The PDK used here is ASAP7 with modified .lib files: the timing, capacitance and power values were changed, while the .lef, .gds and wire RC files are unchanged. All results below are for the modified .lib, and differ from what the original PDK gives.

`src/rtl/fetch_unit.sv`:
```
// fetch_unit: instruction-fetch stage of the 16-bit pipelined processor.
// Owns the PC and issues word requests to instruction memory using a valid/wait handshake.
// Loads the IF/ID pipeline register.
// A redirect that arrives while a request is outstanding parks the FSM in DRAIN.
// DRAIN waits for the response and discards it before fetching resumes.
//
// Optional feature: define FETCH_PERF_CNT_EN to add saturating stall and
// redirect performance counters (perf_stall_cnt, perf_redirect_cnt).
//
// Ports:
//   clk, rst            clock, synchronous active-high reset
//   pcstall             hold PC
//   IF_IDstall          hold IF/ID register
//   flushIF_ID          load bubble into IF/ID (overrides IF_IDstall)
//   PCSrc/branch_target taken branch redirect (wins over jump)
//   jump/jump_target    jump redirect
//   imem_req/imem_addr  instruction-memory request (combinational)
//   imem_rdata/imem_valid returned instruction, completes request
//   instrD/pcplus1D/validD IF/ID pipeline register
//   fetch_stop          request outstanding and not yet answered (combinational)
module fetch_unit #(
  parameter int unsigned ADDR_WIDTH  = 16,
  parameter int unsigned INSTR_WIDTH = 16,
  parameter logic [ADDR_WIDTH-1:0] RESET_PC = '0
) (
  input  logic                   clk,
  input  logic                   rst,
  input  logic                   pcstall,
  input  logic                   IF_IDstall,
  input  logic                   flushIF_ID,
  input  logic                   PCSrc,
  input  logic [ADDR_WIDTH-1:0]  branch_target,
  input  logic                   jump,
  input  logic [ADDR_WIDTH-1:0]  jump_target,
  output logic                   imem_req,
  output logic [ADDR_WIDTH-1:0]  imem_addr,
  input  logic [INSTR_WIDTH-1:0] imem_rdata,
  input  logic                   imem_valid,
  output logic [INSTR_WIDTH-1:0] instrD,
  output logic [ADDR_WIDTH-1:0]  pcplus1D,
  output logic                   validD,
`ifdef FETCH_PERF_CNT_EN
  output logic [15:0]            perf_stall_cnt,
  output logic [15:0]            perf_redirect_cnt,
`endif
  output logic                   fetch_stop
);

  typedef enum logic {FETCH = 1'b0, DRAIN = 1'b1} state_e;

  state_e                 state_q, state_d;
  logic [ADDR_WIDTH-1:0]  pc_q, pc_d;
  logic [ADDR_WIDTH-1:0]  pend_addr_q, pend_addr_d;
  logic [INSTR_WIDTH-1:0] instr_q, instr_d;
  logic [ADDR_WIDTH-1:0]  pcplus1_q, pcplus1_d;
  logic                   valid_q, valid_d;

  logic                   redirect;
  logic [ADDR_WIDTH-1:0]  target;
  logic [ADDR_WIDTH-1:0]  pc_inc;

  assign redirect = PCSrc | jump;
  assign target   = PCSrc ? branch_target : jump_target;
  assign pc_inc   = pc_q + ADDR_WIDTH'(1);

  // Memory request side: held on pc (FETCH) or the abandoned address (DRAIN)
  assign imem_req   = ~rst;
  assign imem_addr  = (state_q == DRAIN) ? pend_addr_q : pc_q;
  assign fetch_stop = imem_req & ~imem_valid;

  // Next-state, next-PC and IF/ID update
  always_comb begin
    state_d     = state_q;
    pc_d        = pc_q;
    pend_addr_d = pend_addr_q;
    instr_d     = instr_q;
    pcplus1_d   = pcplus1_q;
    valid_d     = valid_q;

    // A DRAIN response belongs to the discarded address, so it never advances pc.
    if (redirect) begin
      pc_d = target;
    end else if (state_q == FETCH && imem_valid && !pcstall) begin
      pc_d = pc_inc;
    end

    unique case (state_q)
      FETCH: begin
        if (redirect && !imem_valid) begin
          pend_addr_d = pc_q;
          state_d     = DRAIN;
        end
      end
      DRAIN: begin
        if (imem_valid) begin
          state_d = FETCH;
        end
      end
      default: state_d = FETCH;
    endcase

    if (flushIF_ID) begin
      instr_d   = '0;
      pcplus1_d = '0;
      valid_d   = 1'b0;
    end else if (IF_IDstall) begin
      instr_d   = instr_q;
    end else if (state_q == FETCH && imem_valid) begin
      instr_d   = imem_rdata;
      pcplus1_d = pc_inc;
      valid_d   = 1'b1;
    end else begin
      instr_d   = '0;
      valid_d   = 1'b0;
    end
  end

  // State, PC and IF/ID registers
  always_ff @(posedge clk) begin
    if (rst) begin
      state_q     <= FETCH;
      pc_q        <= RESET_PC;
      pend_addr_q <= '0;
      instr_q     <= '0;
      pcplus1_q   <= '0;
      valid_q     <= 1'b0;
    end else begin
      state_q     <= state_d;
      pc_q        <= pc_d;
      pend_addr_q <= pend_addr_d;
      instr_q     <= instr_d;
      pcplus1_q   <= pcplus1_d;
      valid_q     <= valid_d;
    end
  end

  assign instrD   = instr_q;
  assign pcplus1D = pcplus1_q;
  assign validD   = valid_q;

`ifdef FETCH_PERF_CNT_EN
  logic [15:0] stall_cnt_q, redirect_cnt_q;

  // Saturating performance counters
  always_ff @(posedge clk) begin
    if (rst) begin
      stall_cnt_q    <= '0;
      redirect_cnt_q <= '0;
    end else begin
      if (fetch_stop && stall_cnt_q != 16'hFFFF) begin
        stall_cnt_q <= stall_cnt_q + 16'd1;
      end
      if (redirect && redirect_cnt_q != 16'hFFFF) begin
        redirect_cnt_q <= redirect_cnt_q + 16'd1;
      end
    end
  end

  assign perf_stall_cnt    = stall_cnt_q;
  assign perf_redirect_cnt = redirect_cnt_q;
`endif

endmodule

```
`config.mk`:
```
export PLATFORM = asap7
export DESIGN_NAME = fetch_unit
export DESIGN_NICKNAME = d
export VERILOG_FILES = /design/src/rtl/fetch_unit.sv
export SDC_FILE = /design/constraint.sdc
export NUM_CORES = 1
export LEC_CHECK = 0
export BUFFER_PORTS_ARGS = -buffer_cell BUFx2_ASAP7_75t_R
export CAP_MARGIN = 10
export CORE_MARGIN = 1.2
export CORE_UTILIZATION = 51
export CORNER = TC
export CTS_CLUSTER_DIAMETER = 10
export CTS_CLUSTER_SIZE = 12
export DETAILED_ROUTE_END_ITERATION = 7
export HOLD_SLACK_MARGIN = 12.0
export PLACE_DENSITY = 0.9
export SETUP_SLACK_MARGIN = 10.0
export SYNTH_ARGS = -nofsm -noshare
export SYNTH_HDL_FRONTEND = slang
export SYNTH_SLANG_ARGS = --single-unit
export TC_NLDM_LIB_FILES = /design/modified/asap7sc7p5t_AO_RVT_TT_nldm_211120.lib /design/modified/asap7sc7p5t_INVBUF_RVT_TT_nldm_220122.lib /design/modified/asap7sc7p5t_OA_RVT_TT_nldm_211120.lib /design/modified/asap7sc7p5t_SIMPLE_RVT_TT_nldm_211120.lib /design/modified/asap7sc7p5t_SEQ_RVT_TT_nldm_220123.lib
```
`constraint.sdc`:
```
# times in ps, capacitances in fF
create_clock -name clk -period 397 [get_ports clk]
set_input_delay 19.85 -clock clk [delete_from_list [all_inputs] [get_ports clk]]
set_output_delay 19.85 -clock clk [all_outputs]
set_load 5 [all_outputs]
```
`asap7_excerpts/config.mk`:
```
# From asap7/config.mk (excerpt)
# The design's config.mk overrides what is set with ?=.
export DONT_USE_CELLS          = *x1p*_ASAP7* *xp*_ASAP7*
export DONT_USE_CELLS          += SDF* ICG*
export IO_PLACER_H             ?= M4
export IO_PLACER_V             ?= M5
export PLACE_DENSITY ?= 0.60
export MIN_ROUTING_LAYER       ?= M2
export MIN_CLK_ROUTING_LAYER   ?= M4
export MAX_ROUTING_LAYER       ?= M7
```
`asap7_excerpts/tech.lef`:
```
# From asap7/lef/asap7_tech_1x_201209.lef (excerpt)
LAYER M2
  TYPE ROUTING ;
  DIRECTION HORIZONTAL ;
  WIDTH 0.018 ;
  PITCH 0.045 0.036 ;
END M2
LAYER M3
  TYPE ROUTING ;
  DIRECTION VERTICAL ;
  PITCH 0.036 ;
  WIDTH 0.018 ;
END M3
LAYER M4
  TYPE ROUTING ;
  DIRECTION HORIZONTAL ;
  PITCH 0.048 ;
  WIDTH 0.024 ;
END M4
LAYER M5
  TYPE ROUTING ;
  DIRECTION VERTICAL ;
  PITCH 0.048 ;
  WIDTH 0.024 ;
END M5
LAYER M6
  TYPE ROUTING ;
  DIRECTION HORIZONTAL ;
  PITCH 0.064 ;
  WIDTH 0.032 ;
END M6
LAYER M7
  TYPE ROUTING ;
  DIRECTION VERTICAL ;
  PITCH 0.064 ;
  WIDTH 0.032 ;
  TYPE ROUTING ;
  DIRECTION VERTICAL ;
END M7
# From asap7/lef/asap7sc7p5t_28_R_1x_220121a.lef (excerpt)
SITE asap7sc7p5t
  CLASS CORE ;
  SIZE 0.054 BY 0.270 ;
END asap7sc7p5t
```
`asap7_excerpts/setRC.tcl`:
```
# From asap7/setRC.tcl (excerpt)
# Resistance in kohm and capacitance in fF, per um of wire. Final timing uses extracted values instead.
set_layer_rc -layer M2 -resistance 4.62311E-02 -capacitance 1.84542E-01
set_layer_rc -layer M3 -resistance 3.63251E-02 -capacitance 1.53955E-01
set_layer_rc -layer M4 -resistance 2.03083E-02 -capacitance 1.89434E-01
set_layer_rc -layer M5 -resistance 1.93005E-02 -capacitance 1.71593E-01
set_layer_rc -layer M6 -resistance 1.18619E-02 -capacitance 1.76146E-01
set_layer_rc -layer M7 -resistance 1.25311E-02 -capacitance 1.47030E-01
set_wire_rc -signal -resistance 3.23151E-02 -capacitance 1.73323E-01
set_wire_rc -clock -resistance 5.13971E-02 -capacitance 1.44549E-01
```
`asap7_excerpts/modified/cells.lib`:
```
/* Modified .lib (not the original ASAP7 values) */
/* Excerpt of the modified library that the flow read. It holds, for a selection of cell families,
   the type with the most instances after synthesis of run 1. It also covers part of the worst setup
   path after synthesis of run 1. Some of that path's arcs have their delay table, with only the
   index points near the path's slews and loads. Of an arc's conditions, only those that set its
   delay on the path are kept. The other tables are samples, cut to their first index points. Units
   and nominal conditions, the same in each file, are given once. Everything else is left out. */
/* /design/modified/asap7sc7p5t_AO_RVT_TT_nldm_211120.lib (modified) */
library (asap7sc7p5t_AO_RVT_TT_nldm_211120) {
  delay_model : table_lookup;
  capacitive_load_unit (1,ff);
  leakage_power_unit : "1pW";
  time_unit : "1ps";
  voltage_unit : "1V";
  nom_voltage : 0.7;
  lu_table_template (delay_template_7x7_x1) {
    variable_1 : input_net_transition;
    variable_2 : total_output_net_capacitance;
  }
  cell (AO22x1_ASAP7_75t_R) {
    area : 0.13122;
    leakage_power () {
      value : 87.74;
    }
    pin (Y) {
      direction : output;
      function : "(A1 * A2) + (B1 * B2)";
      timing () {
        related_pin : "A1";
        timing_sense : positive_unate;
        timing_type : combinational;
        cell_rise (delay_template_7x7_x1) {
          index_1 ("5, 10, 20");
          index_2 ("0.72, 1.44");
          values ( \
            "11.696, 13.6934", \
            "12.3549, 14.3508", \
            "13.6396, 15.6308" \
          );
        }
      }
    }
    pin (A1) {
      direction : input;
      capacitance : 0.298629;
    }
    pin (A2) {
      direction : input;
      capacitance : 0.326861;
    }
    pin (B1) {
      direction : input;
      capacitance : 0.317546;
    }
    pin (B2) {
      direction : input;
      capacitance : 0.338754;
    }
  }
}
/* /design/modified/asap7sc7p5t_INVBUF_RVT_TT_nldm_220122.lib (modified) */
library (asap7sc7p5t_INVBUF_RVT_TT_nldm_211120) {
  lu_table_template (delay_template_7x7_x1) {
    variable_1 : input_net_transition;
    variable_2 : total_output_net_capacitance;
  }
  cell (BUFx2_ASAP7_75t_R) {
    area : 0.0729;
    leakage_power () {
      value : 175.99;
    }
    pin (Y) {
      direction : output;
      function : "A";
    }
    pin (A) {
      direction : input;
      capacitance : 0.470166;
    }
  }
  cell (BUFx6f_ASAP7_75t_R) {
    area : 0.1458;
    pin (Y) {
      direction : output;
      function : "A";
      timing () {
        related_pin : "A";
        timing_sense : positive_unate;
        timing_type : combinational;
        cell_fall (delay_template_7x7_x1) {
          index_1 ("5, 10, 20, 40");
          index_2 ("2.88, 5.76, 11.52");
          values ( \
            "12.209, 13.9403, 16.8354", \
            "13.6181, 15.3509, 18.2518", \
            "16.3705, 18.0788, 20.98", \
            "21.0007, 22.7938, 25.7958" \
          );
        }
      }
    }
    pin (A) {
      direction : input;
      capacitance : 1.05853;
    }
  }
  cell (INVx1_ASAP7_75t_R) {
    area : 0.04374;
    leakage_power () {
      value : 45.5313;
    }
    pin (Y) {
      direction : output;
      function : "!A";
      timing () {
        related_pin : "A";
        timing_sense : negative_unate;
        timing_type : combinational;
        cell_rise (delay_template_7x7_x1) {
          index_1 ("5, 10");
          index_2 ("0.72, 1.44, 2.88");
          values ( \
            "3.52265, 5.01904, 7.94351", \
            "4.43667, 5.92411, 8.82958" \
          );
        }
      }
    }
    pin (A) {
      direction : input;
      capacitance : 0.526939;
    }
  }
}
/* /design/modified/asap7sc7p5t_OA_RVT_TT_nldm_211120.lib (modified) */
library (asap7sc7p5t_OA_RVT_TT_nldm_211120) {
  lu_table_template (delay_template_7x7_x1) {
    variable_1 : input_net_transition;
    variable_2 : total_output_net_capacitance;
  }
  power_lut_template (power_template_7x7_x1) {
    variable_1 : input_transition_time;
    variable_2 : total_output_net_capacitance;
  }
  cell (OA211x2_ASAP7_75t_R) {
    area : 0.11664;
    leakage_power () {
      value : 155.277;
    }
    pin (Y) {
      direction : output;
      function : "(A1 * B * C) + (A2 * B * C)";
      timing () {
        related_pin : "A2";
        timing_sense : positive_unate;
        timing_type : combinational;
        cell_fall (delay_template_7x7_x1) {
          index_1 ("5, 10");
          index_2 ("1.44, 2.88");
          values ( \
            "25.8774, 29.1331", \
            "26.9673, 30.2134" \
          );
        }
      }
      internal_power () {
        related_pin : "C";
        when : "(!A1 * A2 * B)";
        rise_power (power_template_7x7_x1) {
          index_1 ("5, 10, 20");
          index_2 ("1.44, 2.88, 5.76");
          values ( \
            "0.142312, 0.146986, 0.152959", \
            "0.140821, 0.145601, 0.151984", \
            "0.13976, 0.144173, 0.150172" \
          );
        }
      }
    }
    pin (A1) {
      direction : input;
      capacitance : 0.566187;
    }
    pin (A2) {
      direction : input;
      capacitance : 0.599613;
    }
    pin (B) {
      direction : input;
      capacitance : 0.456822;
    }
    pin (C) {
      direction : input;
      capacitance : 0.469167;
    }
  }
  cell (OA222x2_ASAP7_75t_R) {
    area : 0.17496;
    pin (Y) {
      direction : output;
      function : "(A1 * B1 * C1) + (A1 * B1 * C2) + (A1 * B2 * C1) + (A1 * B2 * C2) + (A2 * B1 * C1) + (A2 * B1 * C2) + (A2 * B2 * C1) + (A2 * B2 * C2)";
      timing () {
        related_pin : "B1";
        timing_sense : positive_unate;
        timing_type : combinational;
        when : "(A1 * A2 * !B2 * !C1 * C2)";
        cell_fall (delay_template_7x7_x1) {
          index_1 ("5, 10");
          index_2 ("1.44, 2.88, 5.76");
          values ( \
            "24.5262, 27.7223, 32.8468", \
            "25.7937, 28.9878, 34.1136" \
          );
        }
      }
    }
    pin (A1) {
      direction : input;
      capacitance : 0.683322;
    }
    pin (A2) {
      direction : input;
      capacitance : 0.632699;
    }
    pin (B1) {
      direction : input;
      capacitance : 0.631733;
    }
    pin (B2) {
      direction : input;
      capacitance : 0.578738;
    }
    pin (C1) {
      direction : input;
      capacitance : 0.636239;
    }
    pin (C2) {
      direction : input;
      capacitance : 0.597617;
    }
  }
}
/* /design/modified/asap7sc7p5t_SIMPLE_RVT_TT_nldm_211120.lib (modified) */
library (asap7sc7p5t_SIMPLE_RVT_TT_nldm_211120) {
  lu_table_template (delay_template_7x7_x1) {
    variable_1 : input_net_transition;
    variable_2 : total_output_net_capacitance;
  }
  power_lut_template (power_template_7x7_x1) {
    variable_1 : input_transition_time;
    variable_2 : total_output_net_capacitance;
  }
  cell (AND2x2_ASAP7_75t_R) {
    area : 0.08748;
    leakage_power () {
      value : 130.314;
    }
    pin (Y) {
      direction : output;
      function : "(A * B)";
      timing () {
        related_pin : "A";
        timing_sense : positive_unate;
        timing_type : combinational;
        cell_rise (delay_template_7x7_x1) {
          index_1 ("5, 10");
          index_2 ("1.44, 2.88");
          values ( \
            "11.3805, 13.4791", \
            "12.0899, 14.1822" \
          );
        }
      }
    }
    pin (A) {
      direction : input;
      capacitance : 0.507492;
    }
    pin (B) {
      direction : input;
      capacitance : 0.552638;
    }
  }
  cell (NAND2x1_ASAP7_75t_R) {
    area : 0.08748;
    leakage_power () {
      value : 110.395;
    }
    pin (Y) {
      direction : output;
      function : "(!A) + (!B)";
      timing () {
        related_pin : "A";
        timing_sense : negative_unate;
        timing_type : combinational;
        cell_rise (delay_template_7x7_x1) {
          index_1 ("5, 10");
          index_2 ("0.72, 1.44");
          values ( \
            "9.33939, 12.0072", \
            "10.8833, 13.6386" \
          );
        }
      }
      internal_power () {
        related_pin : "B";
        rise_power (power_template_7x7_x1) {
          index_1 ("5, 10");
          index_2 ("0.72, 1.44, 2.88");
          values ( \
            "0.188078, 0.19556, 0.201619", \
            "0.180679, 0.186541, 0.193321" \
          );
        }
      }
    }
    pin (A) {
      direction : input;
      capacitance : 1.16842;
    }
    pin (B) {
      direction : input;
      capacitance : 1.16859;
    }
  }
  cell (NOR2x1_ASAP7_75t_R) {
    area : 0.08748;
    leakage_power () {
      value : 77.139;
    }
    pin (Y) {
      direction : output;
      function : "(!A * !B)";
      timing () {
        related_pin : "A";
        timing_sense : negative_unate;
        timing_type : combinational;
        cell_rise (delay_template_7x7_x1) {
          index_1 ("5, 10, 20");
          index_2 ("0.72, 1.44");
          values ( \
            "4.74803, 6.18335", \
            "5.51725, 6.9639", \
            "6.73855, 8.3483" \
          );
        }
      }
    }
    pin (A) {
      direction : input;
      capacitance : 1.02139;
    }
    pin (B) {
      direction : input;
      capacitance : 1.03752;
    }
  }
  cell (OR3x1_ASAP7_75t_R) {
    area : 0.08748;
    leakage_power () {
      value : 101.75;
    }
    pin (Y) {
      direction : output;
      function : "(A) + (B) + (C)";
      timing () {
        related_pin : "B";
        timing_sense : positive_unate;
        timing_type : combinational;
        cell_fall (delay_template_7x7_x1) {
          index_1 ("10, 20, 40");
          index_2 ("0.72, 1.44");
          values ( \
            "16.2852, 18.329", \
            "17.6507, 19.6953", \
            "20.2044, 22.274" \
          );
        }
      }
    }
    pin (A) {
      direction : input;
      capacitance : 0.461377;
    }
    pin (B) {
      direction : input;
      capacitance : 0.431388;
    }
    pin (C) {
      direction : input;
      capacitance : 0.431611;
    }
  }
  cell (OR4x1_ASAP7_75t_R) {
    area : 0.10206;
    pin (Y) {
      direction : output;
      function : "(A) + (B) + (C) + (D)";
      timing () {
        related_pin : "C";
        timing_sense : positive_unate;
        timing_type : combinational;
        cell_fall (delay_template_7x7_x1) {
          index_1 ("5, 10");
          index_2 ("1.44, 2.88");
          values ( \
            "22.8211, 26.5923", \
            "23.4229, 27.1888" \
          );
        }
      }
    }
    pin (A) {
      direction : input;
      capacitance : 0.465016;
    }
    pin (B) {
      direction : input;
      capacitance : 0.430447;
    }
    pin (C) {
      direction : input;
      capacitance : 0.427266;
    }
    pin (D) {
      direction : input;
      capacitance : 0.442441;
    }
  }
  cell (XNOR2x2_ASAP7_75t_R) {
    area : 0.16038;
    leakage_power () {
      value : 198.691;
    }
    pin (Y) {
      direction : output;
      function : "(A * B) + (!A * !B)";
      timing () {
        related_pin : "A";
        timing_sense : positive_unate;
        timing_type : combinational;
        when : "B";
        cell_rise (delay_template_7x7_x1) {
          index_1 ("5, 10");
          index_2 ("1.44, 2.88, 5.76");
          values ( \
            "11.3955, 13.3186, 16.6213", \
            "11.9963, 13.9192, 17.2225" \
          );
        }
      }
    }
    pin (A) {
      direction : input;
      capacitance : 0.787851;
    }
    pin (B) {
      direction : input;
      capacitance : 0.761682;
    }
  }
}
/* /design/modified/asap7sc7p5t_SEQ_RVT_TT_nldm_220123.lib (modified) */
library (asap7sc7p5t_SEQ_RVT_TT_nldm_220123) {
  lu_table_template (delay_template_7x7) {
    variable_1 : input_net_transition;
    variable_2 : total_output_net_capacitance;
  }
  power_lut_template (passive_power_template_7x1) {
    variable_1 : input_transition_time;
  }
  cell (DFFHQNx1_ASAP7_75t_R) {
    area : 0.2916;
    leakage_power () {
      value : 172.303;
    }
    pin (QN) {
      direction : output;
      function : "IQN";
      timing () {
        related_pin : "CLK";
        timing_sense : non_unate;
        timing_type : rising_edge;
        cell_fall (delay_template_7x7) {
          index_1 ("5, 10");
          index_2 ("0.72, 1.44, 2.88");
          values ( \
            "37.2251, 41.5159, 48.3348", \
            "38.6509, 42.9405, 49.7601" \
          );
        }
      }
    }
    pin (CLK) {
      direction : input;
      capacitance : 0.427262;
      internal_power () {
        when : "(!D * !QN)";
        fall_power (passive_power_template_7x1) {
          index_1 ("5, 10");
          values ( \
            "0.568099, 0.564701" \
          );
        }
      }
    }
    pin (D) {
      direction : input;
      capacitance : 0.50294;
    }
    ff (IQN,IQNN) {
      clocked_on : "CLK";
      next_state : "!D";
    }
  }
}
```
(results with the modified .lib)
=== The excerpt's cells in the synthesized netlist of run 1 ===
{| class="wikitable"
|+ Cells by type
! library cell !! count !! area of all instances (µm²)
|-
| INVx1 || 70 || 3.062
|-
| DFFHQNx1 || 66 || 19.246
|-
| NAND2x1 || 43 || 3.762
|-
| BUFx2 || 34 || 2.479
|-
| AND2x2 || 33 || 2.887
|-
| OA211x2 || 29 || 3.383
|-
| AO22x1 || 19 || 2.493
|-
| OR3x1 || 17 || 1.487
|-
| NOR2x1 || 6 || 0.525
|-
| BUFx6f || 5 || 0.729
|-
| OR4x1 || 3 || 0.306
|-
| OA222x2 || 2 || 0.350
|-
| XNOR2x2 || 2 || 0.321
|-
| other types (21) || 114 || 12.889
|-
| all cells || 443 || 53.917
|}

=== Cell delays on the worst setup path before layout of run 1 ===
No wires, ideal clock.

* Path type: register to register
* Clock arrival at the launching flip-flop: 0.0 ps

{| class="wikitable"
|+ Arcs
! library cell !! timing arc !! edges !! input transition (ps) !! output load (fF) !! arc delay (ps)
|-
| DFFHQNx1 || CLK -> QN || rise -> fall || 0.0 || 1.06 || 37.8
|-
| BUFx6f || A -> Y || fall -> fall || 17.8 || 6.99 || 18.1
|-
| OR4x1 || C -> Y || fall -> fall || 9.8 || 2.72 || 26.7
|-
| OR3x1 || B -> Y || fall -> fall || 15.8 || 1.06 || 18.0
|-
| BUFx6f || A -> Y || fall -> fall || 8.1 || 4.93 || 14.3
|-
| OA222x2 || B1 -> Y || fall -> fall || 7.9 || 0.60 || 23.4
|-
| OA211x2 || A2 -> Y || fall -> fall || 8.8 || 0.50 || 24.6
|}

* Data arrival time: 163.0 ps
* Required time: 392.0 ps
* Slack: 229.0 ps

(results with the modified .lib)
==> summary.md, run 1 <==
| Metric | Value |
|---|---|
| DIE AREA | `161 um2` |
| Worst Setup Slack post-DPL | `179 ps` |
| Final cell area excluding filler cells | `68.8 um2` |
| Final setup violation count | `0` |
| Standard cell area after detailed placement | `just under 60 um2` |
| Clock transition at the register clock pins on the worst setup and hold paths after CTS | `roughly 27 ps` |
| Placeable Area | `~100 um2` |
| Slack of the critical path | `154 ps` |
| Fin Setup TNS | `0 ps` |
| Htree depth | `3` |
| Final antenna diode count | `0` |
| Crit path required time | `between 300 and 400 ps` |
| Clock latency on the worst-skew pair | `48 ps` |
| Area growth, synth to finish | `27.7%` |
| Max Clock Skew | `5.28 ps` |
| Clock buffer depth | `2` |
| # port buffers | `106` |
| Minimum clock period | `between 200 and 250 ps` |
| Cts bufs inserted | `9` |
| Number of ports placed on the die boundary | `107` |
| Chip height | `12.7 um` |
| Gr usage total | `between 10 and 15%` |
| Worst-Margin Slew | `between 150 and 200 ps` |
| Number of global-route vias before repair | `4,568` |
| Kind of start point of the critical path | `register` |
| Average wire per cell in the routed design | `1.97 um` |
| Post-CTS setup repair buffer count | `0` |
| Worst min path class | `in -> reg` |
| Number of clock sinks | `66` |
| Gr ovfl total | `0` |
| Leakage Power | `0.0617 uW` |
| First-pass detailed-route iteration total | `4` |
| Initial Util | `between 50% and 60%` |
| Worst rel slew slack | `about 44%` |
| Mapped Cells | `443` |
| Master cell of the clock root buffer | `BUFx2_ASAP7_75t_R` |
| Fill cell count | `469` |
| Via count normalized by instance count | `6.91` |
| Synth cell types | `34` |
| Max-cap violation count | `0` |
| Worst IR Drop VDD | `2.90 mV` |
| CTS tree | `built` |
| Number of nets in the layout | `about 660` |
| Hold path start | `branch_target[14]` |
| Total standard cell area after synthesis | `between 50 and 60 um2` |
| Final hold violation count | `0` |
| Worst r2r src | `pc_q[0]$_SDFFE_PP0P_` |
| Maximum number of pins on one net before global-route repair | `42` |
| Fraction of final layout cells with drive strength greater than 1 | `53.1%` |
| Highest attainable clock frequency | `4.12 GHz` |
| Power Density | `7050 mW/mm2` |
| Start-to-end type of the worst setup path | `reg -> out` |
| RSZ-0062 raised after global routing | `false` |
| Number of placement rows | `37` |
| Via count of the routed design | `4,724` |
| Final weighted congestion of routability-driven global placement | `around 0.56` |
| Flip-flop and latch count after synthesis | `66` |
| Starting DRT DRC Count | `approximately 140` |
| Result of the run | `completed` |
| Mean area per synthesized cell | `0.122 um2` |
| Sequential share of the synthesized area | `35.7%` |
| Wire length of the first global-routing pass | `2120 um` |
| Data arrival time of the critical path | `223 ps` |
| Number of pins exceeding their max-slew limit in the final report | `0` |
| Setup slack on the worst flop-to-flop path | `179 ps` |
| Number of nets in the synthesized netlist | `499` |
| Yosys warnings | `1` |
| Kind of capture point of the worst setup path | `primary output` |
| Wirelength, routed | `1350 um` |
| Worst setup startpoint | `state_q$_SDFF_PP0_` |
| Fraction of the cycle the final worst path needs | `61.2%` |
| HPWL reported at the end of detailed placement | `~880 um` |
| Area occupied by multi-input gates | `27.1 um2` |
| Die width | `12.7 um` |
| Worst Path Max Fanout | `33` |
| Register Area | `19.2 um2` |
| # DRC | `0` |
| Post-detailed-route count of antenna-violating nets | `0` |
| Fraction of the core area covered by cells at the end of the flow | `67.5%` |
synthesized netlist by cell type:
cell type / count / area (um2)
AND2x2_ASAP7_75t_R: 33 / 2.89
AND3x1_ASAP7_75t_R: 13 / 1.14
AND4x1_ASAP7_75t_R: 5 / 0.510
AND5x1_ASAP7_75t_R: 3 / 0.350
AO21x1_ASAP7_75t_R: 12 / 1.05
AO221x1_ASAP7_75t_R: 1 / 0.146
AO222x2_ASAP7_75t_R: 7 / 1.22
AO22x1_ASAP7_75t_R: 19 / 2.49
AO32x1_ASAP7_75t_R: 11 / 1.28
AOI21x1_ASAP7_75t_R: 1 / 0.117
AOI221x1_ASAP7_75t_R: 1 / 0.204
AOI22x1_ASAP7_75t_R: 2 / 0.292
BUFx2_ASAP7_75t_R: 34 / 2.48
BUFx3_ASAP7_75t_R: 9 / 0.787
BUFx4f_ASAP7_75t_R: 4 / 0.467
BUFx6f_ASAP7_75t_R: 5 / 0.729
DFFHQNx1_ASAP7_75t_R: 66 / 19.2
INVx1_ASAP7_75t_R: 70 / 3.06
NAND2x1_ASAP7_75t_R: 43 / 3.76
NAND2x2_ASAP7_75t_R: 1 / 0.146
NOR2x1_ASAP7_75t_R: 6 / 0.525
NOR3x1_ASAP7_75t_R: 4 / 0.642
OA211x2_ASAP7_75t_R: 29 / 3.38
OA21x2_ASAP7_75t_R: 21 / 2.14
OA222x2_ASAP7_75t_R: 2 / 0.350
OA31x2_ASAP7_75t_R: 2 / 0.437
OA33x2_ASAP7_75t_R: 1 / 0.146
OAI21x1_ASAP7_75t_R: 5 / 0.583
OR2x2_ASAP7_75t_R: 5 / 0.437
OR3x1_ASAP7_75t_R: 17 / 1.49
OR4x1_ASAP7_75t_R: 3 / 0.306
OR5x1_ASAP7_75t_R: 4 / 0.467
XNOR2x2_ASAP7_75t_R: 2 / 0.321
XOR2x2_ASAP7_75t_R: 2 / 0.321
flip-flops by register name (all words and copies together) (netlist names):
register and count:
instrD 16, pc_q 16, pcplus1D 16, pend_addr_q 16, state_q 1, validD 1
critical path, stage by stage (launching register included):
cell	delay, ps
DFFHQNx1_ASAP7_75t_R	58
BUFx3_ASAP7_75t_R	43
NAND2x1_ASAP7_75t_R	25
OA21x2_ASAP7_75t_R	20
BUFx2_ASAP7_75t_R	20
report_power, final:
part,switching (uW),internal (uW)
Clock,66.0,98.4
Sequential,12.1,206
Combinational,55.6,47.4
Total,134,351
metrics by stage:
| step | cells | hold WS [ps] | total power (uW) |
|---|---|---|---|
| 6_report | 684 | 15.8 | 485 |
| 3_3_place_gp | 572 | 32.7 | 310 |
| 2_1_floorplan | 443 | 19.2 | 296 |
| 5_1_grt | 684 | 12.2 | 497 |
| 4_1_cts | 684 | 15.5 | 483 |
| 3_5_place_dp | 572 | 33.0 | 311 |
per-layer routing:
metal / wire (um) / global-route usage, % / vias up
M1: - / - / 1828
M2: 423 / 19.7 / 2435
M3: 699 / 21.8 / 354
M4: 141 / 2.71 / 105
M5: 81 / 4.91 / 2
M6: 0 / 0 / 0
M7: 0 / 0 / -
cell families (layout without fill, tap and decap cells):
family	Yosys count	after routing	synth area share (%)
AO/OA/AOI/OAI	114	114	25.7
XOR/XNOR	4	4	1.19
AND/OR/NAND/NOR	137	137	23.5
flip-flops	66	66	35.7
buffers and inverters	122	289	14.0
cell usage in the layout, fill, tap and decap left out, types with 4 or more instances in the layout:
master / synthesis / routed
AO21x1_ASAP7_75t_R: 12 / 12
AO32x1_ASAP7_75t_R: 11 / 11
AO22x1_ASAP7_75t_R: 19 / 19
OAI21x1_ASAP7_75t_R: 5 / 5
AND2x2_ASAP7_75t_R: 33 / 33
NAND2x1_ASAP7_75t_R: 43 / 43
BUFx10_ASAP7_75t_R: 0 / 4
OA21x2_ASAP7_75t_R: 21 / 21
OR3x1_ASAP7_75t_R: 17 / 17
NOR2x1_ASAP7_75t_R: 6 / 6
AND4x1_ASAP7_75t_R: 5 / 5
AO222x2_ASAP7_75t_R: 7 / 7
NOR3x1_ASAP7_75t_R: 4 / 4
DFFHQNx1_ASAP7_75t_R: 66 / 66
BUFx2_ASAP7_75t_R: 34 / 212
INVx1_ASAP7_75t_R: 70 / 70
OR2x2_ASAP7_75t_R: 5 / 5
OR5x1_ASAP7_75t_R: 4 / 4
AND3x1_ASAP7_75t_R: 13 / 13
OA211x2_ASAP7_75t_R: 29 / 29
cell type report:
type / count / share of cell area [%]
Sequential cell: 66 / 28.0
Tap cell: 74 / 3.13
Multi-Input combinational cell: 255 / 39.4
Inverter: 70 / 4.45
Clock buffer: 15 / 3.41
Timing Repair Buffer: 204 / 21.6
repair_timing:
item                                   4_1_cts  5_1_grt
endpoints found under the hold margin       31        0
setup endpoints to repair                    0        0
hold buffers                                97        0
gates resized for setup                      0        0
final timing paths:
path	to	cells after the start
max reg2reg	pc_q[8]$_SDFFE_PP0P_	4
max	imem_addr[2]	4
min	pc_q[14]$_SDFFE_PP0P_	5
min reg2reg	pcplus1D[11]$_SDFFE_PP0P_	2
No activity file was read; power rests on OpenSTA's default activity.
==> run 2: changes to the inputs <==
- CORE_UTILIZATION: 51 -> 49
- clock period: 397 -> 195 ps (I/O delays scaled with it)
(results with the modified .lib)
==> run 2 against run 1 <==
Compared with the run above:
- power up 100%
- combinational power increased to 2.7 times the previous value
- setup slack worse by 150 ps
- first-iteration DRC count is 27% higher
- clock skew is 1.0 ps lower
- register-to-register slack worse by 170 ps
- sequential share of layout area is 2.6 points lower
- critical path type unchanged
- critical endpoint is now imem_addr[0]
- largest cell class unchanged
- largest power group unchanged
==> summary.md, run 2 (synthesis gave the netlist of run 1 again) <==
| Metric | Value |
|---|---|
| Result of the run | `completed` |
| Initial Util | `50.4% (-2.5 points)` |
| Worst IR Drop VDD | `5.21 mV (+80%)` |
| M2 usage in global routing | `22.0% (+2.4 points)` |
| Final setup violation count | `0 (unchanged)` |
| First-pass detailed-route iteration total | `4 (unchanged)` |
| Internal Pwr Total | `677 uW (+93%)` |
| Fraction of the cycle the final worst path needs | `98.1%` |
| Final cell area excluding filler cells | `75.9 um2 (+10%)` |
| Via count normalized by instance count | `7.09 (+2.7%)` |
| Data arrival time of the critical path | `182 ps (-41 ps)` |
| Gr ovfl total | `0 (unchanged)` |
| Switching Power | `292 uW (+120%)` |
| Worst Path Max Fanout | `13 (-61%)` |
| Via count of the routed design | `5,339 (+13%)` |
| Placeable Area | `107 um2 (+4.9%)` |
| Clock buffer depth | `2 (unchanged)` |
| Minimum clock period | `191 ps` |
| Area occupied by multi-input gates | `27.5 um2 (+1.4%)` |
| Clock transition at the register clock pins on the worst setup and hold paths after CTS | `24 ps (-3 ps)` |
| HPWL reported at the end of detailed placement | `980 um (+11%)` |
| Leakage Power | `0.0738 uW (+20%)` |
| Commonest cells after routing, fill and taps aside | `BUFx2_ASAP7_75t_R (236), INVx1_ASAP7_75t_R (70), DFFHQNx1_ASAP7_75t_R (66)` |
| Fill cell count | `433 (-7.7%)` |
| CTS tree | `built` |
| Fraction of the core area covered by cells at the end of the flow | `71.0% (+3.4 points)` |
| Power Density | `12,800 mW/mm2 (+81%)` |
| Number of global-route vias before repair | `5,004 (+9.5%)` |
| Number of placement rows | `38 (+2.7%)` |
| Wirelength, routed | `1640 um (+22%)` |
| Final hold violation count | `0 (unchanged)` |
| Die width | `12.9 um (+1.6%)` |
| Number of pins exceeding their max-slew limit in the final report | `0 (unchanged)` |
| Chip height | `12.9 um (+1.6%)` |
| RSZ-0062 raised after global routing | `true` |
| Register Area | `19.2 um2 (unchanged)` |
| M4 usage in global routing | `3.33% (+0.62 points)` |
| Maximum number of pins on one net before global-route repair | `33 (-21%)` |
| Average wire per cell in the routed design | `2.17 um (+10%)` |
| Number of nets in the layout | `730 (+10%)` |
| Wire length of the first global-routing pass | `2390 um (+13%)` |
| Highest-utilization routing layer at the global route stage | `M3` |
| Global-route M3 utilization | `24.0% (+2.2 points)` |
| Clock latency on the worst-skew pair | `48 ps (about the same)` |
| Crit path required time | `185 ps (-192 ps)` |
| Gr usage total | `11.3% (+1.2 points)` |
| Final antenna diode count | `0 (unchanged)` |
| # DRC | `0 (unchanged)` |
| Worst-Margin Slew | `62.9 ps (-116 ps)` |
| Starting DRT DRC Count | `176 (+27%)` |
| Reg power frac | `44.5% (-0.4 points)` |
| Worst rel slew slack | `80.4% (+36 points)` |
| Proportion of total power due to net switching | `30.1% (+2.6 points)` |
| Commonest non-fill, non-tap cell in the layout | `BUFx2_ASAP7_75t_R` |
| Kind of capture point of the worst setup path | `primary output` |
| Highest attainable clock frequency | `5.23 GHz` |
| Clock power share | `27.0% (-6.9 points)` |
| Kind of start point of the critical path | `register` |
| Standard cell area after detailed placement | `61.5 um2 (+3.5%)` |
| Number of clock sinks | `66 (unchanged)` |
| Final total power | `969 uW (+100%)` |
| Start-to-end type of the worst setup path | `reg -> out` |
| Cts bufs inserted | `9 (unchanged)` |
| DIE AREA | `166 um2 (+3.3%)` |
| Worst min path class | `in -> reg` |
| # port buffers | `106 (unchanged)` |
| Combinational group share of total power | `28.6% (+7.4 points)` |
| Fin Setup TNS | `0 ps (unchanged)` |
| Max-cap violation count | `0 (unchanged)` |
| Master cell of the clock root buffer | `BUFx2_ASAP7_75t_R` |
| Number of ports placed on the die boundary | `107 (unchanged)` |
| Post-detailed-route count of antenna-violating nets | `0 (unchanged)` |
| Area growth, synth to finish | `40.8%` |
| Max Clock Skew | `4.28 ps (-1.00 ps)` |
| Fraction of final layout cells with drive strength greater than 1 | `58.5% (+5.4 points)` |
| Htree depth | `3 (unchanged)` |
| Final weighted congestion of routability-driven global placement | `0.581 (+2.9%)` |
| Worst Hold Margin | `14.0 ps (-1.81 ps)` |
-- run 2: timing repair --
action | in CTS | in global routing
hold buffers | 124 | 14
hold endpoints to repair | 43 | 8
cloned | 1 | 1
pin swaps | 1 | 4
setup buffers | 5 | 1
resized for setup | 54 | 9
setup endpoints to repair | 16 | 45
-- run 2: per-layer routing --
metal	share of wire (%)	vias up	wire, um
M1	-	1965	-
M2	29	2686	475
M3	51	558	835
M4	13	130	216
M5	6.7	0	110
M6	0	0	0
M7	0	-	0
-- run 2: metrics by stage --
stage	instances	worst slack, ps
5_1_grt	753	-1.96
6_report	753	3.70
4_1_cts	738	8.35
2_1_floorplan	443	27.0
3_5_place_dp	594	21.3
3_3_place_gp	594	26.4
-- run 2: critical path, stage by stage, from the launching register on --
cell and delay [ps]:
DFFHQNx1_ASAP7_75t_R 50, BUFx10_ASAP7_75t_R 22, BUFx12f_ASAP7_75t_R 16, NAND2x1_ASAP7_75t_R 11, OA21x2_ASAP7_75t_R 20, BUFx6f_ASAP7_75t_R 14
-- run 2: final cells by class --
| class | instances | area share, % |
|---|---|---|
| inverters | 70 | 4.03 |
| multi-input cells | 256 | 36.3 |
| clock buffers | 14 | 2.17 |
| flip-flops and latches | 66 | 25.4 |
| well taps | 76 | 2.92 |
| repair buffers | 271 | 29.2 |
-- run 2: path summary, 6_finish.rpt --
| path | from | end | slack (ps) | cells after the start |
|---|---|---|---|---|
| max | state_q$_SDFF_PP0_ | imem_addr[0] | 4 | 5 |
| min | jump_target[2] | pc_q[2]$_SDFFE_PP0P_ | 14 | 4 |
| max reg2reg | state_q$_SDFF_PP0_ | pc_q[11]$_SDFFE_PP0P_ | 10 | 8 |
| min reg2reg | pcplus1D[11]$_SDFFE_PP0P_ | pcplus1D[11]$_SDFFE_PP0P_ | 44 | 2 |
-- run 2: power by group through the flow --
stage	registers (uW)	logic (uW)	clock network, uW
after global routing	432	286	270
after floorplan	441	163	0
final	431	277	261
after global placement	446	199	0
after detailed placement	446	202	0
after CTS	430	261	255
==> run 3: changes to the inputs <==
==> constraint.sdc (replaced) <==
# times in ps, capacitances in fF
create_clock -name clk -period 195 [get_ports clk]
set_input_delay 0 -clock clk [delete_from_list [all_inputs] [get_ports clk]]
set_output_delay 0 -clock clk [all_outputs]
set_load 5 [all_outputs]
(results with the modified .lib)
==> run 3 against run 2 <==
Compared with the run above:
- sequential power about the same
- cell count up 5.2%
- design area up 4.2%
- utilization up 3.0 points
- critical endpoint is now imem_addr[6]
- largest cell class unchanged
- largest power group unchanged
==> summary.md, run 3 (synthesis gave the netlist of run 1 again) <==
| Metric | Value |
|---|---|
| Result of the run | `completed` |
| Detailed-routing wirelength on M2 | `505 um (+6.3%)` |
| Fin Setup TNS | `0 ps (unchanged)` |
| Initial Util | `50.4% (unchanged)` |
| Kind of capture point of the worst setup path | `primary output` |
| Die width | `12.9 um (unchanged)` |
| Wirelength, routed | `1790 um (+9.2%)` |
| Worst-Margin Slew | `81.8 ps (+19.0 ps)` |
| Starting DRT DRC Count | `150 (-15%)` |
| Wire length on M4 | `240 um (+11%)` |
| # port buffers | `106 (unchanged)` |
| Number of nets in the layout | `767 (+5.1%)` |
| Worst min path class | `in -> reg` |
| Number of pins exceeding their max-slew limit in the final report | `0 (unchanged)` |
| RSZ-0062 raised after global routing | `true` |
| Placeable Area | `107 um2 (unchanged)` |
| Delay of the slowest cell on the worst path | `50 ps (about the same)` |
| Commonest non-fill, non-tap cell in the layout | `BUFx2_ASAP7_75t_R` |
| Clock transition at the register clock pins on the worst setup and hold paths after CTS | `30 ps (+6 ps)` |
| Amount of wire on M3 after detailed routing | `925 um (+11%)` |
| Max-cap violation count | `0 (unchanged)` |
| Highest attainable clock frequency | `5.37 GHz (+2.7%)` |
| Kind of start point of the critical path | `register` |
| Final antenna diode count | `0 (unchanged)` |
| Fraction of the cycle the final worst path needs | `95.6% (-2.6 points)` |
| Final setup violation count | `0 (unchanged)` |
| Maximum number of pins on one net before global-route repair | `33 (unchanged)` |
| Worst IR Drop VDD | `6.80 mV (+30%)` |
| Final Instance Count excl. Fillers | `792 (+5.2%)` |
| Clock latency on the worst-skew pair | `49 ps (about the same)` |
| Cell count after placement | `594 (unchanged)` |
| Fill cell count | `432 (-0.23%)` |
| Final weighted congestion of routability-driven global placement | `0.620 (+6.7%)` |
| Fraction of final layout cells with drive strength greater than 1 | `62.0% (+3.5 points)` |
| Cell breakdown of the critical path | `BUFx6f -> BUFx12f -> NAND2x2 -> OA21x2 -> BUFx6f` |
| Data arrival time of the critical path | `186 ps (+5 ps)` |
| Wire length of the first global-routing pass | `2390 um (about the same)` |
| Number of global-route vias before repair | `4,942 (-1.2%)` |
| Gr ovfl total | `0 (unchanged)` |
| Via count normalized by instance count | `7.04 (-0.76%)` |
| Master cell of the clock root buffer | `BUFx2_ASAP7_75t_R` |
| Number of ports placed on the die boundary | `107 (unchanged)` |
| Most used cell, CP | `BUFx6f_ASAP7_75t_R` |
| Max Clock Skew | `6.17 ps (+1.89 ps)` |
| Number of buffer and inverter stages on the critical path | `3 (unchanged)` |
| Chip height | `12.9 um (unchanged)` |
| Start-to-end type of the worst setup path | `reg -> out` |
| Average wire per cell in the routed design | `2.26 um (+3.8%)` |
| First-pass detailed-route iteration total | `4 (unchanged)` |
| HPWL reported at the end of detailed placement | `973 um (-0.69%)` |
| Number of clock sinks | `66 (unchanged)` |
| Slowest library cell on the worst path | `DFFHQNx1_ASAP7_75t_R` |
| CTS tree | `built` |
| Worst rel slew slack | `74.4% (-5.9 points)` |
| Gr usage total | `11.2% (-0.072 points)` |
| Worst Path Max Fanout | `8 (-5)` |
| Clock buffer depth | `2 (unchanged)` |
| Post-detailed-route count of antenna-violating nets | `0 (unchanged)` |
| Via count of the routed design | `5,573 (+4.4%)` |
| Number of placement rows | `38 (unchanged)` |
| Minimum clock period | `186 ps (-4.98 ps)` |
| # DRC | `0 (unchanged)` |
| Final hold violation count | `0 (unchanged)` |
| Commonest cells after routing, fill and taps aside | `BUFx2_ASAP7_75t_R (270), INVx1_ASAP7_75t_R (70), DFFHQNx1_ASAP7_75t_R (66)` |
| Leakage Power | `0.0777 uW (+5.3%)` |
| Cts bufs inserted | `9 (unchanged)` |
| Power Density | `12,900 mW/mm2 (+1.2%)` |
| Htree depth | `3 (unchanged)` |
| Setup slack on the worst flop-to-flop path | `11 ps (about the same)` |
| DIE AREA | `166 um2 (unchanged)` |
| Area growth, synth to finish | `46.7%` |
| Family with the most delay on the worst path | `buffers and inverters` |
| Crit path required time | `195 ps (+10 ps)` |
## run 3: cell types whose count changed in the layout (fill, tap and decap cells not counted), moves of 3 or more
cell,change
BUFx2_ASAP7_75t_R,+34
BUFx4f_ASAP7_75t_R,+3
NAND2x2_ASAP7_75t_R,+9
BUFx3_ASAP7_75t_R,+10
NAND2x1_ASAP7_75t_R,-9
BUFx6f_ASAP7_75t_R,-9
## run 3: layout make-up
class | instances | area, um2 | area share (%)
clock buffers | 15 | 1.94 | 2.45
clock inverters | 1 | 0.0729 | 0.0922
inverters | 70 | 3.06 | 3.87
multi-input cells | 255 | 28.1 | 35.5
flip-flops and latches | 66 | 19.2 | 24.3
well taps | 76 | 2.22 | 2.80
repair buffers | 309 | 24.5 | 30.9
## run 3: worst reg2reg max path: stages, from the launching register on
cell and delay [ps]:
DFFHQNx1_ASAP7_75t_R 66, OR3x1_ASAP7_75t_R 28, OR3x1_ASAP7_75t_R 29, OA222x2_ASAP7_75t_R 30
OA211x2_ASAP7_75t_R 25
## run 3: path summary, 6_finish.rpt
path                                  from                        to  cells past startpoint
setup / recovery        state_q$_SDFF_PP0_              imem_addr[6]                      5
hold / removal              jump_target[1]      pc_q[1]$_SDFFE_PP0P_                      4
hold reg to reg   pcplus1D[9]$_SDFFE_PP0P_  pcplus1D[9]$_SDFFE_PP0P_                      2
setup reg to reg      pc_q[5]$_SDFFE_PP0P_      pc_q[8]$_SDFFE_PP0P_                      4
## run 3: layer usage
layer	track usage, %	up-vias	part of all wire [%]
M5	4.39	0	6.5
M3	24.1	600	52
M1	-	2039	-
M4	3.26	134	13
M6	0	0	0
M2	22.6	2800	28
M7	0	-	0
## run 3: stage by stage
| stage | utilization (%) | total power (uW) | cell area (um2) | setup slack (ps) | hold WS, ps |
|---|---|---|---|---|---|
| floorplan | - | 603 | 53.9 | 27.0 | -0.671 |
| global placement | 57.4 | 644 | 61.4 | 31.0 | 12.9 |
| detailed placement | 57.4 | 647 | 61.4 | 28.2 | 13.2 |
| CTS | 68.2 | 966 | 73.0 | 10.7 | -14.1 |
| global route | 74.0 | 1040 | 79.1 | 1.77 | 11.4 |
| finish | 74.0 | 1020 | 79.1 | 8.68 | 11.7 |
## run 3: report_power, final
group | internal, uW | switching (uW) | total [uW] | leakage, uW
logic | 140 | 152 | 292 | 0.0634
registers | 418 | 13.2 | 431 | 0.0110
clock network | 156 | 144 | 300 | 0.00332
total | 714 | 309 | 1020 | 0.0777
## run 3: what timing repair did
item                                    in CTS  in global routing
endpoints found under the hold margin       48                 26
endpoints found under the setup margin      16                 22
gates cloned                                 1                  1
resized for setup                            7                 55
setup buffers                                1                 10
pin swaps                                    0                 10
hold buffers                               125                 46
